Note: the PDK is modified. The flow below ran on ASAP7 with modified .lib files, in which the cells' delays, pin capacitances and power were randomly rescaled. The results are therefore not those of the original ASAP7. The other PDK files (.lef, .gds, wire RC) are unchanged.

`src/rtl/counter_pulse_driver.sv`:
```
// Meters a signed balance of up/down requests into spaced inc/dec pulses for a
// saturating counter, tracking a shadow of the counter to avoid pulsing into a rail.
module counter_pulse_driver #(
    parameter int              N       = 8,
    parameter logic [N-1:0]    SET_VAL = {N{1'b0}},
    parameter int              PEND_W  = 4,
    parameter int              HOLDOFF = 4
) (
    input  logic              clk,
    input  logic              rst,
    input  logic              up_req,
    input  logic              down_req,
    input  logic              clear,
    output logic              inc,
    output logic              dec,
    output logic              setval,
    output logic [PEND_W-1:0] pending,
    output logic [N-1:0]      shadow,
    output logic              busy
);

    localparam int HC_W      = (HOLDOFF > 2) ? $clog2(HOLDOFF) : 1;
    localparam int PEND_MAX  = (2 ** (PEND_W - 1)) - 1;
    localparam int PEND_MIN  = -(2 ** (PEND_W - 1));

    typedef enum logic [0:0] {
        ST_READY = 1'b0,
        ST_HOLD  = 1'b1
    } state_t;

    state_t            state_r, state_s;
    logic [HC_W-1:0]   hold_r, hold_s;
    logic [PEND_W-1:0] pending_r, pending_s;
    logic [N-1:0]      shadow_r, shadow_s;
    logic              inc_r, inc_s;
    logic              dec_r, dec_s;
    logic              setval_r, setval_s;
    logic              launch_s;
    logic              stale_s;
    int                pend_i;
    int                delta_i;
    int                issued_i;

    function automatic logic [PEND_W-1:0] sat_pend(input int v);
        if (v > PEND_MAX) begin
            return PEND_W'(PEND_MAX);
        end else if (v < PEND_MIN) begin
            return PEND_W'(PEND_MIN);
        end else begin
            return PEND_W'(v);
        end
    endfunction

    // Next-state: clear overrides everything; otherwise READY may launch one pulse.
    always_comb begin
        state_s   = state_r;
        hold_s    = hold_r;
        pending_s = pending_r;
        shadow_s  = shadow_r;
        inc_s     = 1'b0;
        dec_s     = 1'b0;
        setval_s  = 1'b0;
        launch_s  = 1'b0;
        stale_s   = 1'b0;
        issued_i  = 32'sd0;
        pend_i    = int'($signed(pending_r));

        if (up_req && !down_req) begin
            delta_i = 32'sd1;
        end else if (down_req && !up_req) begin
            delta_i = -32'sd1;
        end else begin
            delta_i = 32'sd0;
        end

        if (clear) begin
            setval_s  = 1'b1;
            pending_s = {PEND_W{1'b0}};
            shadow_s  = SET_VAL;
            launch_s  = 1'b1;
        end else begin
            case (state_r)
                ST_READY: begin
                    if (pend_i > 32'sd0) begin
                        if (!(&shadow_r)) begin
                            inc_s    = 1'b1;
                            shadow_s = shadow_r + {{(N-1){1'b0}}, 1'b1};
                            issued_i = 32'sd1;
                            launch_s = 1'b1;
                        end else begin
                            stale_s = 1'b1;
                        end
                    end else if (pend_i < 32'sd0) begin
                        if (shadow_r != {N{1'b0}}) begin
                            dec_s    = 1'b1;
                            shadow_s = shadow_r - {{(N-1){1'b0}}, 1'b1};
                            issued_i = -32'sd1;
                            launch_s = 1'b1;
                        end else begin
                            stale_s = 1'b1;
                        end
                    end else begin
                        stale_s = 1'b0;
                    end
                end
                ST_HOLD: begin
                    if (hold_r == {HC_W{1'b0}}) begin
                        state_s = ST_READY;
                    end else begin
                        hold_s = hold_r - {{(HC_W-1){1'b0}}, 1'b1};
                    end
                end
                default: begin
                    state_s = ST_READY;
                    hold_s  = {HC_W{1'b0}};
                end
            endcase

            // A balance pointing into a saturated counter is meaningless; keep only this cycle's request.
            if (stale_s) begin
                pending_s = PEND_W'(delta_i);
            end else begin
                pending_s = sat_pend(pend_i + delta_i - issued_i);
            end
        end

        if (launch_s) begin
            if (HOLDOFF > 1) begin
                state_s = ST_HOLD;
                hold_s  = HC_W'(HOLDOFF - 2);
            end else begin
                state_s = ST_READY;
                hold_s  = {HC_W{1'b0}};
            end
        end else begin
            launch_s = 1'b0;
        end
    end

    // State and output registers.
    always_ff @(posedge clk) begin
        if (rst) begin
            state_r   <= ST_READY;
            hold_r    <= {HC_W{1'b0}};
            pending_r <= {PEND_W{1'b0}};
            shadow_r  <= {1'b1, {(N-1){1'b0}}};
            inc_r     <= 1'b0;
            dec_r     <= 1'b0;
            setval_r  <= 1'b0;
        end else begin
            state_r   <= state_s;
            hold_r    <= hold_s;
            pending_r <= pending_s;
            shadow_r  <= shadow_s;
            inc_r     <= inc_s;
            dec_r     <= dec_s;
            setval_r  <= setval_s;
        end
    end

    assign inc     = inc_r;
    assign dec     = dec_r;
    assign setval  = setval_r;
    assign pending = pending_r;
    assign shadow  = shadow_r;
    assign busy    = (pending_r != {PEND_W{1'b0}}) || (state_r == ST_HOLD);

endmodule

```
`config.mk`:
```
export PLATFORM = asap7
export DESIGN_NAME = counter_pulse_driver
export DESIGN_NICKNAME = d
export VERILOG_FILES = /design/src/rtl/counter_pulse_driver.sv
export SDC_FILE = /design/constraint.sdc
export NUM_CORES = 1
export LEC_CHECK = 0
export BC_NLDM_LIB_FILES = /design/modified/asap7sc7p5t_AO_RVT_FF_nldm_211120.lib /design/modified/asap7sc7p5t_INVBUF_RVT_FF_nldm_220122.lib /design/modified/asap7sc7p5t_OA_RVT_FF_nldm_211120.lib /design/modified/asap7sc7p5t_SIMPLE_RVT_FF_nldm_211120.lib /design/modified/asap7sc7p5t_SEQ_RVT_FF_nldm_220123.lib
export BUFFER_PORTS_ARGS = -buffer_cell BUFx2_ASAP7_75t_R
export CORE_UTILIZATION = 25
export CORNER = BC
export CTS_CLUSTER_DIAMETER = 40
export DETAILED_ROUTE_END_ITERATION = 10
export GPL_TIMING_DRIVEN = 0
export PLACE_DENSITY = 0.39
export SLEW_MARGIN = 40
export SYNTH_ARGS = -nofsm -noshare
export SYNTH_HDL_FRONTEND = slang
export SYNTH_SLANG_ARGS = --single-unit
```
`constraint.sdc`:
```
# times in ps, capacitances in fF
create_clock -name clk -period 390 [get_ports clk]
set_input_delay 19.5 -clock clk [delete_from_list [all_inputs] [get_ports clk]]
set_output_delay 19.5 -clock clk [all_outputs]
set_load 2 [all_outputs]
```
`asap7_excerpts/config.mk`:
```
# Some lines of asap7/config.mk
# The design's config.mk overrides what is set with ?=.
export DONT_USE_CELLS          = *x1p*_ASAP7* *xp*_ASAP7*
export DONT_USE_CELLS          += SDF* ICG*
export PLACE_DENSITY ?= 0.60
export MIN_ROUTING_LAYER       ?= M2
export MIN_CLK_ROUTING_LAYER   ?= M4
export MAX_ROUTING_LAYER       ?= M7
```
`asap7_excerpts/tech.lef`:
```
# Some lines of asap7/lef/asap7_tech_1x_201209.lef
LAYER M1
  TYPE ROUTING ;
  DIRECTION VERTICAL ;
  PITCH 0.036 ;
  WIDTH 0.018 ;
END M1
LAYER M2
  TYPE ROUTING ;
  DIRECTION HORIZONTAL ;
  WIDTH 0.018 ;
  PITCH 0.045 0.036 ;
END M2
LAYER M3
  TYPE ROUTING ;
  DIRECTION VERTICAL ;
  PITCH 0.036 ;
  WIDTH 0.018 ;
END M3
LAYER M4
  TYPE ROUTING ;
  DIRECTION HORIZONTAL ;
  PITCH 0.048 ;
  WIDTH 0.024 ;
END M4
LAYER M5
  TYPE ROUTING ;
  DIRECTION VERTICAL ;
  PITCH 0.048 ;
  WIDTH 0.024 ;
END M5
LAYER M6
  TYPE ROUTING ;
  DIRECTION HORIZONTAL ;
  PITCH 0.064 ;
  WIDTH 0.032 ;
END M6
LAYER M7
  TYPE ROUTING ;
  DIRECTION VERTICAL ;
  PITCH 0.064 ;
  WIDTH 0.032 ;
  TYPE ROUTING ;
  DIRECTION VERTICAL ;
END M7
# Some lines of asap7/lef/asap7sc7p5t_28_R_1x_220121a.lef
SITE asap7sc7p5t
  CLASS CORE ;
  SIZE 0.054 BY 0.270 ;
END asap7sc7p5t
```
`asap7_excerpts/setRC.tcl`:
```
# Some lines of asap7/setRC.tcl
# kohm/um and fF/um, for estimates until the routed wires are extracted.
set_layer_rc -layer M2 -resistance 4.62311E-02 -capacitance 1.84542E-01
set_layer_rc -layer M3 -resistance 3.63251E-02 -capacitance 1.53955E-01
set_layer_rc -layer M4 -resistance 2.03083E-02 -capacitance 1.89434E-01
set_layer_rc -layer M5 -resistance 1.93005E-02 -capacitance 1.71593E-01
set_layer_rc -layer M6 -resistance 1.18619E-02 -capacitance 1.76146E-01
set_layer_rc -layer M7 -resistance 1.25311E-02 -capacitance 1.47030E-01
set_wire_rc -signal -resistance 3.23151E-02 -capacitance 1.73323E-01
set_wire_rc -clock -resistance 5.13971E-02 -capacitance 1.44549E-01
```
`asap7_excerpts/modified/cells.lib`:
```
/* modified .lib (not the original values) */
/* Excerpt of the modified library that the flow read. Cells: for some kinds of gate, the type with
   the most instances after synthesis. It also covers part of the worst setup path after synthesis.
   Some of that path's arcs have their delay table, with only the index points near the path's slews
   and loads. The other tables are samples, cut to their first index points. All files have the
   units and conditions of the first. Other cells, attributes and tables are omitted. */
/* /design/modified/asap7sc7p5t_AO_RVT_FF_nldm_211120.lib (modified) */
library (asap7sc7p5t_AO_RVT_FF_nldm_211120) {
  delay_model : table_lookup;
  capacitive_load_unit (1,ff);
  leakage_power_unit : "1pW";
  time_unit : "1ps";
  voltage_unit : "1V";
  input_threshold_pct_fall : 50;
  input_threshold_pct_rise : 50;
  nom_voltage : 0.77;
  output_threshold_pct_fall : 50;
  output_threshold_pct_rise : 50;
  slew_lower_threshold_pct_fall : 10;
  slew_lower_threshold_pct_rise : 10;
  slew_upper_threshold_pct_fall : 90;
  slew_upper_threshold_pct_rise : 90;
  lu_table_template (delay_template_7x7_x1) {
    variable_1 : input_net_transition;
    variable_2 : total_output_net_capacitance;
  }
  cell (AO21x1_ASAP7_75t_R) {
    area : 0.08748;
    leakage_power () {
      value : 31.1657;
    }
    pin (Y) {
      direction : output;
      function : "(A1 * A2) + (B)";
    }
    pin (A1) {
      direction : input;
      capacitance : 0.632408;
    }
    pin (A2) {
      direction : input;
      capacitance : 0.646856;
    }
    pin (B) {
      direction : input;
      capacitance : 0.647152;
    }
  }
  cell (AOI211x1_ASAP7_75t_R) {
    area : 0.17496;
    pin (Y) {
      direction : output;
      function : "(!A1 * !B * !C) + (!A2 * !B * !C)";
      timing () {
        related_pin : "A1";
        timing_sense : negative_unate;
        timing_type : combinational;
        cell_fall (delay_template_7x7_x1) {
          index_1 ("10, 20");
          index_2 ("5.76, 11.52");
          values ( \
            "19.5708, 33.4125", \
            "20.7802, 34.6468" \
          );
        }
      }
    }
    pin (A1) {
      direction : input;
      capacitance : 0.934085;
    }
    pin (A2) {
      direction : input;
      capacitance : 1.01694;
    }
    pin (B) {
      direction : input;
      capacitance : 0.994574;
    }
    pin (C) {
      direction : input;
      capacitance : 1.08087;
    }
  }
}
/* /design/modified/asap7sc7p5t_INVBUF_RVT_FF_nldm_220122.lib (modified) */
library (asap7sc7p5t_INVBUF_RVT_FF_nldm_211120) {
  lu_table_template (delay_template_7x7_x1) {
    variable_1 : input_net_transition;
    variable_2 : total_output_net_capacitance;
  }
  power_lut_template (power_template_7x7_x1) {
    variable_1 : input_transition_time;
    variable_2 : total_output_net_capacitance;
  }
  cell (BUFx2_ASAP7_75t_R) {
    area : 0.0729;
    leakage_power () {
      value : 32.1821;
    }
    pin (Y) {
      direction : output;
      function : "A";
      timing () {
        related_pin : "A";
        timing_sense : positive_unate;
        timing_type : combinational;
        cell_rise (delay_template_7x7_x1) {
          index_1 ("20, 40");
          index_2 ("5.76, 11.52");
          values ( \
            "21.8489, 29.0633", \
            "25.3804, 32.6636" \
          );
        }
      }
    }
    pin (A) {
      direction : input;
      capacitance : 0.55396;
    }
  }
  cell (INVx1_ASAP7_75t_R) {
    area : 0.04374;
    leakage_power () {
      value : 13.6988;
    }
    pin (Y) {
      direction : output;
      function : "!A";
      timing () {
        related_pin : "A";
        timing_sense : negative_unate;
        timing_type : combinational;
        cell_rise (delay_template_7x7_x1) {
          index_1 ("20, 40, 80, 160");
          index_2 ("1.44, 2.88, 5.76");
          values ( \
            "8.20377, 11.4128, 16.8113", \
            "10.9242, 15.2229, 21.7321", \
            "14.761, 20.4913, 29.2543", \
            "20.0968, 27.7317, 39.6887" \
          );
        }
      }
      internal_power () {
        related_pin : "A";
        rise_power (power_template_7x7_x1) {
          index_1 ("5, 10, 20");
          index_2 ("0.72, 1.44");
          values ( \
            "0.173287, 0.178469", \
            "0.166845, 0.169964", \
            "0.169095, 0.170314" \
          );
        }
      }
    }
    pin (A) {
      direction : input;
      capacitance : 0.765762;
    }
  }
}
/* /design/modified/asap7sc7p5t_OA_RVT_FF_nldm_211120.lib (modified) */
library (asap7sc7p5t_OA_RVT_FF_nldm_211120) {
  lu_table_template (delay_template_7x7_x1) {
    variable_1 : input_net_transition;
    variable_2 : total_output_net_capacitance;
  }
  cell (OA21x2_ASAP7_75t_R) {
    area : 0.10206;
    leakage_power () {
      value : 65.1162;
    }
    pin (Y) {
      direction : output;
      function : "(A1 * B) + (A2 * B)";
      timing () {
        related_pin : "A1";
        timing_sense : positive_unate;
        timing_type : combinational;
        cell_fall (delay_template_7x7_x1) {
          index_1 ("5, 10, 20");
          index_2 ("1.44, 2.88");
          values ( \
            "10.8728, 12.4636", \
            "11.5556, 13.1431", \
            "12.963, 14.5456" \
          );
        }
      }
    }
    pin (A1) {
      direction : input;
      capacitance : 0.772946;
    }
    pin (A2) {
      direction : input;
      capacitance : 0.810612;
    }
    pin (B) {
      direction : input;
      capacitance : 0.795401;
    }
  }
}
/* /design/modified/asap7sc7p5t_SIMPLE_RVT_FF_nldm_211120.lib (modified) */
library (asap7sc7p5t_SIMPLE_RVT_FF_nldm_250407) {
  lu_table_template (delay_template_7x7) {
    variable_1 : input_net_transition;
    variable_2 : total_output_net_capacitance;
  }
  power_lut_template (power_template_7x7) {
    variable_1 : input_transition_time;
    variable_2 : total_output_net_capacitance;
  }
  cell (AND3x1_ASAP7_75t_R) {
    area : 0.08748;
    cell_leakage_power : 26.4377;
    leakage_power () {
      value : 26.4377;
    }
    pin (Y) {
      direction : output;
      function : "(A * B * C)";
    }
    pin (A) {
      direction : input;
      capacitance : 0.659855;
    }
    pin (B) {
      direction : input;
      capacitance : 0.618571;
    }
    pin (C) {
      direction : input;
      capacitance : 0.651871;
    }
  }
  cell (AND4x2_ASAP7_75t_R) {
    area : 0.11664;
    pin (Y) {
      direction : output;
      function : "(A * B * C * D)";
      timing () {
        related_pin : "B";
        timing_sense : positive_unate;
        timing_type : combinational;
        cell_rise (delay_template_7x7) {
          index_1 ("5, 10");
          index_2 ("2.88, 5.76, 11.52");
          values ( \
            "25.8015, 30.6533, 38.8226", \
            "26.6635, 31.5083, 39.6791" \
          );
        }
      }
    }
    pin (A) {
      direction : input;
      capacitance : 0.663416;
    }
    pin (B) {
      direction : input;
      capacitance : 0.619778;
    }
    pin (C) {
      direction : input;
      capacitance : 0.617481;
    }
    pin (D) {
      direction : input;
      capacitance : 0.635389;
    }
  }
  cell (FAx1_ASAP7_75t_R) {
    area : 0.20412;
    cell_leakage_power : 97.4381;
    leakage_power () {
      value : 97.4381;
    }
    pin (CON) {
      direction : output;
      function : "(!A * !B) + (!A * !CI) + (!B * !CI)";
      internal_power () {
        related_pin : "CI";
        rise_power (power_template_7x7) {
          index_1 ("5, 10");
          index_2 ("0.72, 1.44");
          values ( \
            "0.659641, 0.664184", \
            "0.649934, 0.657058" \
          );
        }
      }
    }
    pin (SN) {
      direction : output;
      function : "(A * B * !CI) + (A * !B * CI) + (!A * B * CI) + (!A * !B * !CI)";
      timing () {
        related_pin : "CI";
        timing_sense : non_unate;
        timing_type : combinational;
        cell_fall (delay_template_7x7) {
          index_1 ("5, 10, 20");
          index_2 ("0.72, 1.44, 2.88");
          values ( \
            "19.1634, 25.8309, 38.9835", \
            "20.1757, 26.881, 40.079", \
            "22.2841, 29.0576, 42.3096" \
          );
        }
      }
    }
    pin (A) {
      direction : input;
      capacitance : 1.87982;
    }
    pin (B) {
      direction : input;
      capacitance : 2.06262;
    }
    pin (CI) {
      direction : input;
      capacitance : 1.51919;
    }
  }
  cell (NAND2x1_ASAP7_75t_R) {
    area : 0.08748;
    cell_leakage_power : 42.3532;
    leakage_power () {
      value : 42.3532;
    }
    pin (Y) {
      direction : output;
      function : "(!A) + (!B)";
      timing () {
        related_pin : "A";
        timing_sense : negative_unate;
        timing_type : combinational;
        cell_rise (delay_template_7x7) {
          index_1 ("5, 10, 20");
          index_2 ("0.72, 1.44, 2.88");
          values ( \
            "7.83249, 9.85477, 13.7858", \
            "9.48792, 11.5223, 15.4801", \
            "12.4172, 14.8378, 18.9516" \
          );
        }
      }
    }
    pin (A) {
      direction : input;
      capacitance : 1.0574;
    }
    pin (B) {
      direction : input;
      capacitance : 1.05894;
    }
  }
  cell (NOR2x1_ASAP7_75t_R) {
    area : 0.08748;
    cell_leakage_power : 16.5142;
    leakage_power () {
      value : 16.5142;
    }
    pin (Y) {
      direction : output;
      function : "(!A * !B)";
    }
    pin (A) {
      direction : input;
      capacitance : 1.31822;
    }
    pin (B) {
      direction : input;
      capacitance : 1.33607;
    }
  }
  cell (NOR3x1_ASAP7_75t_R) {
    area : 0.16038;
    pin (Y) {
      direction : output;
      function : "(!A * !B * !C)";
      timing () {
        related_pin : "B";
        timing_sense : negative_unate;
        timing_type : combinational;
        cell_fall (delay_template_7x7) {
          index_1 ("20, 40");
          index_2 ("0.72, 1.44, 2.88");
          values ( \
            "11.4188, 13.4018, 16.809", \
            "14.67, 17.1952, 21.6214" \
          );
        }
      }
    }
    pin (A) {
      direction : input;
      capacitance : 1.73663;
    }
    pin (B) {
      direction : input;
      capacitance : 1.68975;
    }
    pin (C) {
      direction : input;
      capacitance : 1.64221;
    }
  }
  cell (OR3x1_ASAP7_75t_R) {
    area : 0.08748;
    cell_leakage_power : 27.6665;
    leakage_power () {
      value : 27.6665;
    }
    pin (Y) {
      direction : output;
      function : "(A) + (B) + (C)";
    }
    pin (A) {
      direction : input;
      capacitance : 0.692917;
    }
    pin (B) {
      direction : input;
      capacitance : 0.649978;
    }
    pin (C) {
      direction : input;
      capacitance : 0.685044;
    }
  }
  cell (OR4x1_ASAP7_75t_R) {
    area : 0.10206;
    pin (Y) {
      direction : output;
      function : "(A) + (B) + (C) + (D)";
      timing () {
        related_pin : "D";
        timing_sense : positive_unate;
        timing_type : combinational;
        cell_fall (delay_template_7x7) {
          index_1 ("5, 10, 20");
          index_2 ("0.72, 1.44, 2.88");
          values ( \
            "23.4392, 26.0867, 30.4171", \
            "24.1706, 26.8162, 31.142", \
            "25.5563, 28.2091, 32.5348" \
          );
        }
      }
    }
    pin (A) {
      direction : input;
      capacitance : 0.696346;
    }
    pin (B) {
      direction : input;
      capacitance : 0.650464;
    }
    pin (C) {
      direction : input;
      capacitance : 0.649074;
    }
    pin (D) {
      direction : input;
      capacitance : 0.66827;
    }
  }
  cell (XNOR2x2_ASAP7_75t_R) {
    area : 0.16038;
    cell_leakage_power : 80.2698;
    leakage_power () {
      value : 80.2698;
    }
    pin (Y) {
      direction : output;
      function : "(A * B) + (!A * !B)";
      timing () {
        related_pin : "A";
        timing_sense : non_unate;
        timing_type : combinational;
        cell_rise (delay_template_7x7) {
          index_1 ("5, 10");
          index_2 ("1.44, 2.88");
          values ( \
            "21.15, 23.4628", \
            "22.3285, 24.6468" \
          );
        }
      }
    }
    pin (A) {
      direction : input;
      capacitance : 1.22293;
    }
    pin (B) {
      direction : input;
      capacitance : 1.1462;
    }
  }
}
/* /design/modified/asap7sc7p5t_SEQ_RVT_FF_nldm_220123.lib (modified) */
library (asap7sc7p5t_SEQ_RVT_FF_nldm_220123) {
  lu_table_template (delay_template_7x7) {
    variable_1 : input_net_transition;
    variable_2 : total_output_net_capacitance;
  }
  power_lut_template (passive_power_template_7x1) {
    variable_1 : input_transition_time;
  }
  cell (DFFHQNx1_ASAP7_75t_R) {
    area : 0.2916;
    leakage_power () {
      value : 58.7722;
    }
    pin (QN) {
      direction : output;
      function : "IQN";
      timing () {
        related_pin : "CLK";
        timing_sense : non_unate;
        timing_type : rising_edge;
        cell_rise (delay_template_7x7) {
          index_1 ("5, 10");
          index_2 ("0.72, 1.44");
          values ( \
            "30.717, 33.7484", \
            "32.1483, 35.1436" \
          );
        }
      }
    }
    pin (CLK) {
      direction : input;
      capacitance : 0.668173;
      internal_power () {
        when : "(!D * !QN)";
        fall_power (passive_power_template_7x1) {
          index_1 ("5, 10");
          values ( \
            "0.94162, 0.934019" \
          );
        }
      }
    }
    pin (D) {
      direction : input;
      capacitance : 0.795328;
    }
    ff (IQN,IQNN) {
      clocked_on : "CLK";
      next_state : "!D";
    }
  }
}
```
(results with the modified .lib)
# --- The excerpt's cells in the synthesized netlist ---
synth_cell_usage:
  columns: ["lib_cell", "count", "area_um2"]
  rows:
  - ["INVx1", 24, 1.050]
  - ["DFFHQNx1", 18, 5.249]
  - ["NAND2x1", 11, 0.962]
  - ["OA21x2", 10, 1.021]
  - ["AND3x1", 10, 0.875]
  - ["AO21x1", 7, 0.612]
  - ["FAx1", 6, 1.225]
  - ["OR3x1", 6, 0.525]
  - ["BUFx2", 6, 0.437]
  - ["OR4x1", 5, 0.510]
  - ["NOR2x1", 5, 0.437]
  - ["XNOR2x2", 3, 0.481]
  - ["AND4x2", 3, 0.350]
  - ["AOI211x1", 2, 0.350]
  - ["NOR3x1", 2, 0.321]
  - ["other types (19)", 46, 5.468]
  - ["all cells", 164, 19.873]

# --- Worst setup path after synthesis, arc by arc ---
# OpenSTA, ideal clock, no wires.
synth_launch:
  kind: "reg2reg"
  launch_clock_arrival_ps: 0.0
synth_path_arcs:
  columns: ["lib_cell", "arc", "edge_in_out", "in_slew_ps", "load_cap_fF", "cell_delay_ps"]
  rows:
  - ["DFFHQNx1", "CLK -> QN", "rise -> rise", 0.0, 1.28, 31.7]
  - ["BUFx6f", "A -> Y", "rise -> rise", 14.9, 7.05, 15.2]
  - ["AND4x2", "B -> Y", "rise -> rise", 9.8, 3.92, 28.4]
  - ["AOI211x1", "A1 -> Y", "rise -> fall", 18.2, 6.99, 23.5]
  - ["INVx1", "A -> Y", "fall -> rise", 42.9, 3.03, 16.0]
  - ["FAx1", "CI -> SN", "rise -> fall", 19.9, 2.06, 34.8]
  - ["FAx1", "B -> CON", "fall -> rise", 27.1, 0.77, 15.6]
  - ["INVx1", "A -> Y", "rise -> fall", 20.6, 2.13, 8.7]
  - ["FAx1", "CI -> CON", "fall -> rise", 10.8, 0.55, 10.4]
  - ["BUFx2", "A -> Y", "rise -> rise", 20.7, 7.27, 23.9]
  - ["NOR3x1", "B -> Y", "rise -> fall", 22.8, 0.64, 11.7]
  - ["AND3x1", "C -> Y", "fall -> fall", 12.1, 0.67, 12.3]
  - ["OR4x1", "D -> Y", "fall -> fall", 5.5, 2.32, 28.8]
  - ["OA21x2", "A1 -> Y", "fall -> fall", 16.5, 0.79, 11.8]
synth_path_end:
  arrival_ps: 272.6
  required_ps: 385.4
  path_slack_ps: 112.8

(results with the modified .lib)
==> metrics.md <==
| Metric | Value |
|---|---|
| Run status | `finished clean` |
| Routability Congestion | `0.518` |
| First DRT Iteration DRCs | `23` |
| First-pass GRT wire length | `655 um` |
| Final ANT Viol Nets | `0` |
| Vias in the first global route | `1459` |
| IO Port Bufs | `18` |
| Max Clk Rate | `3350 MHz` |
| Max-slew violations | `0` |
| Startpoint types | `flop` |
| CTS max path bufs | `2` |
| CTS Buf Count | `3` |
| Hold buffer count at cts | `2` |
| Required time worst endpoint | `425 ps` |
| Worst slew pin tran | `52.4 ps` |
| Yosys warns | `1` |
| Worst-Skew Late Latency | `33 ps` |
| M4 routed WL | `15 um` |
| Most used DFF post-synth | `DFFHQNx1` |
| Largest net degree at the start of global routing | `11` |
| Post-DP HPWL | `320 um` |
| Layout Cells excl Fill | `252` |
| Via count | `1410` |
| Area growth syn-to-layout | `19.0%` |
| Place WS | `91.1 ps` |
| Skew final | `3.12 ps` |
| I/O pin cnt | `21` |
| Layout cell share with drive strength beyond 1 | `38.8%` |
| Synth cell types | `34` |
| CP arrival | `333 ps` |
| CTS clk-pin slew, worst paths | `27 ps` |
| Setup TNS Final | `0 ps` |
| Router iterations before antenna repair | `2` |
| M2 WL | `168 um` |
| Vias per cell | `5.60` |
| Core region area | `76.5 um2` |
| Worst hold path class | `in -> reg` |
| Final hold vios | `0` |
| Die Height | `10.9 um` |
| Crit. End Element | `flop` |
| Post-CTS sizing | `0` |
| Final setup margin | `91.9 ps` |
| Syn nets | `175` |
| RSZ-0062 raised after global routing | `false` |
| # diodes | `0` |
| Die footprint | `119 um2` |
| Final WL | `389 um` |
| Post-Syn Instances | `164` |
| Routed wl M3 | `189 um` |
| Syn_area_per_cell | `0.121 um2` |
| Slew margin rel. | `83.6%` |
| Max VDD drop | `5.24 mV` |
| Synthesized flop and latch total | `18` |
| Grt total ovfl | `0` |
| Root buffer cell | `BUFx2` |
| NumNets Final | `200` |
| Number of max-cap violations | `0` |
| Synth top area cells | `DFFHQNx1 26%, FAx1 6.2%, INVx1 5.3%, OA21x2 5.1%, NAND2x1 4.8%` |
| Die span in x | `10.9 um` |
| Final period util | `76.4%` |
| Crit Path Class | `reg -> reg` |
| Htree depth | `1` |
| Fin crit period | `298 ps` |
| P_leak | `6.72 nW` |
| Cell Rows | `32` |
| TritonCTS clock tree | `built` |
| Final setup fails | `0` |
| Sink Count | `18` |
| Cell Area, Synth | `19.9 um2` |
| Synth area leader | `DFFHQNx1` |
| Pwr/cell area | `35800 nW/um2` |
| GRT Util Overall | `4.21%` |
| Synth top area share | `26.4%` |
| DRC | `0` |
| Postcts setup bufs | `0` |
| Placed cell count | `246` |
| Wire length per cell | `1.54 um` |
| Initial Utilization | `26.0%` |
| Post-Route Hold Slack | `3.25 ps` |
| Sequential-to-total area share from yosys stat | `26.4%` |
| Async set or reset register ratio after synthesis | `0%` |
| Maximum fanout along the worst path | `9` |
## worst max-delay path, stage by stage, from the launching register on
cell,delay (ps)
DFFHQNx1,38
BUFx6f,15
AND4x2,30
AOI211x1,26
INVx1,17
FAx1,36
FAx1,19
INVx1,9
FAx1,11
BUFx2,25
NOR3x1,12
AND3x1,13
OR4x1,31
OA21x2,12
## metal layers
metal / GRT usage [%] / share of wire, % / up-vias
M1: - / - / 582
M7: 0 / 0 / -
M3: 8.60 / 49 / 46
M6: 0 / 0 / 0
M2: 9.14 / 43 / 769
M5: 1.81 / 3.9 / 0
M4: 0.903 / 3.9 / 13
## stage by stage
| stage | instance area (um2) | utilization (%) | total power [mW] |
|---|---|---|---|
| 5_1_grt | 23.6 | 30.9 | 0.878 |
| 6_report | 23.6 | 30.9 | 0.847 |
| 3_3_place_gp | 23.1 | 30.1 | 0.795 |
| 4_1_cts | 23.6 | 30.9 | 0.854 |
| 2_1_floorplan | 19.9 | - | 0.735 |
| 3_5_place_dp | 23.1 | 30.1 | 0.797 |
## synth_stat cells, types with 4 or more instances
cell type  instances
OAI21x1            6
AND3x1            10
OA21x2            10
FAx1               6
OR4x1              5
OR2x2              4
NAND2x1           11
AO21x1             7
AOI21x1            4
DFFHQNx1          18
OR3x1              6
INVx1             24
BUFx2              6
AND2x2             7
NOR2x1             5
## flip-flops by register name, indices dropped and copies added (netlist names)
name / count
dec: 1
hold_r: 2
inc: 1
pending: 4
setval: 1
shadow: 8
state_r: 1
## power by group
part / internal, mW / leakage [nW] / total [mW] / switching [mW]
clock network: 0.0301 / 0.133 / 0.0575 / 0.0274
logic: 0.347 / 5.45 / 0.633 / 0.286
registers: 0.138 / 1.13 / 0.157 / 0.0186
## kinds of logic (layout without fill, tap and decap cells)
logic type / count (synthesis) / count (layout) / share of synthesized area [%]
compound gates: 35 / 35 / 20.2
xor+xnor: 6 / 6 / 4.92
fa+ha+maj: 8 / 8 / 7.48
buf+inv: 35 / 59 / 10.3
flops: 18 / 18 / 26.4
simple gates: 62 / 62 / 30.7
## layout make-up
type | instances | area (um2)
Multi-Input combinational cell | 111 | 12.6
Timing Repair Buffer | 20 | 1.46
Sequential cell | 18 | 5.25
Tap cell | 64 | 1.87
Fill cell | 394 | 52.9
Buffer | 10 | 0.933
Inverter | 25 | 1.11
Clock buffer | 4 | 0.452
## cells in the final DEF (no fill, tap or decap), types with 2 or more instances in the layout
cell type / count
NAND3x1: 3
MAJx2: 2
OA21x2: 10
DFFHQNx1: 18
AOI21x1: 4
AND4x1: 3
FAx1: 6
AO221x1: 2
AOI211x1: 2
AO21x1: 7
AND4x2: 3
AND3x1: 10
NOR2x1: 5
BUFx2: 29
NOR3x1: 2
NAND2x1: 11
OAI21x1: 6
OA211x2: 3
XNOR2x2: 3
OR4x1: 5
XOR2x2: 2
INVx1: 24
OR3x1: 6
AND2x2: 7
OR2x2: 4
BUFx6f: 2
## final timing paths
check	from	endpoint	slack, ps	cells after the start
max	shadow[3]	pending[2]	92	13
min	rst	state_r	3	3
max reg2reg	shadow[3]	pending[2]	92	13
min reg2reg	hold_r[1]	hold_r[1]	39	2
Note: power is estimated with default switching activity, not from simulation.
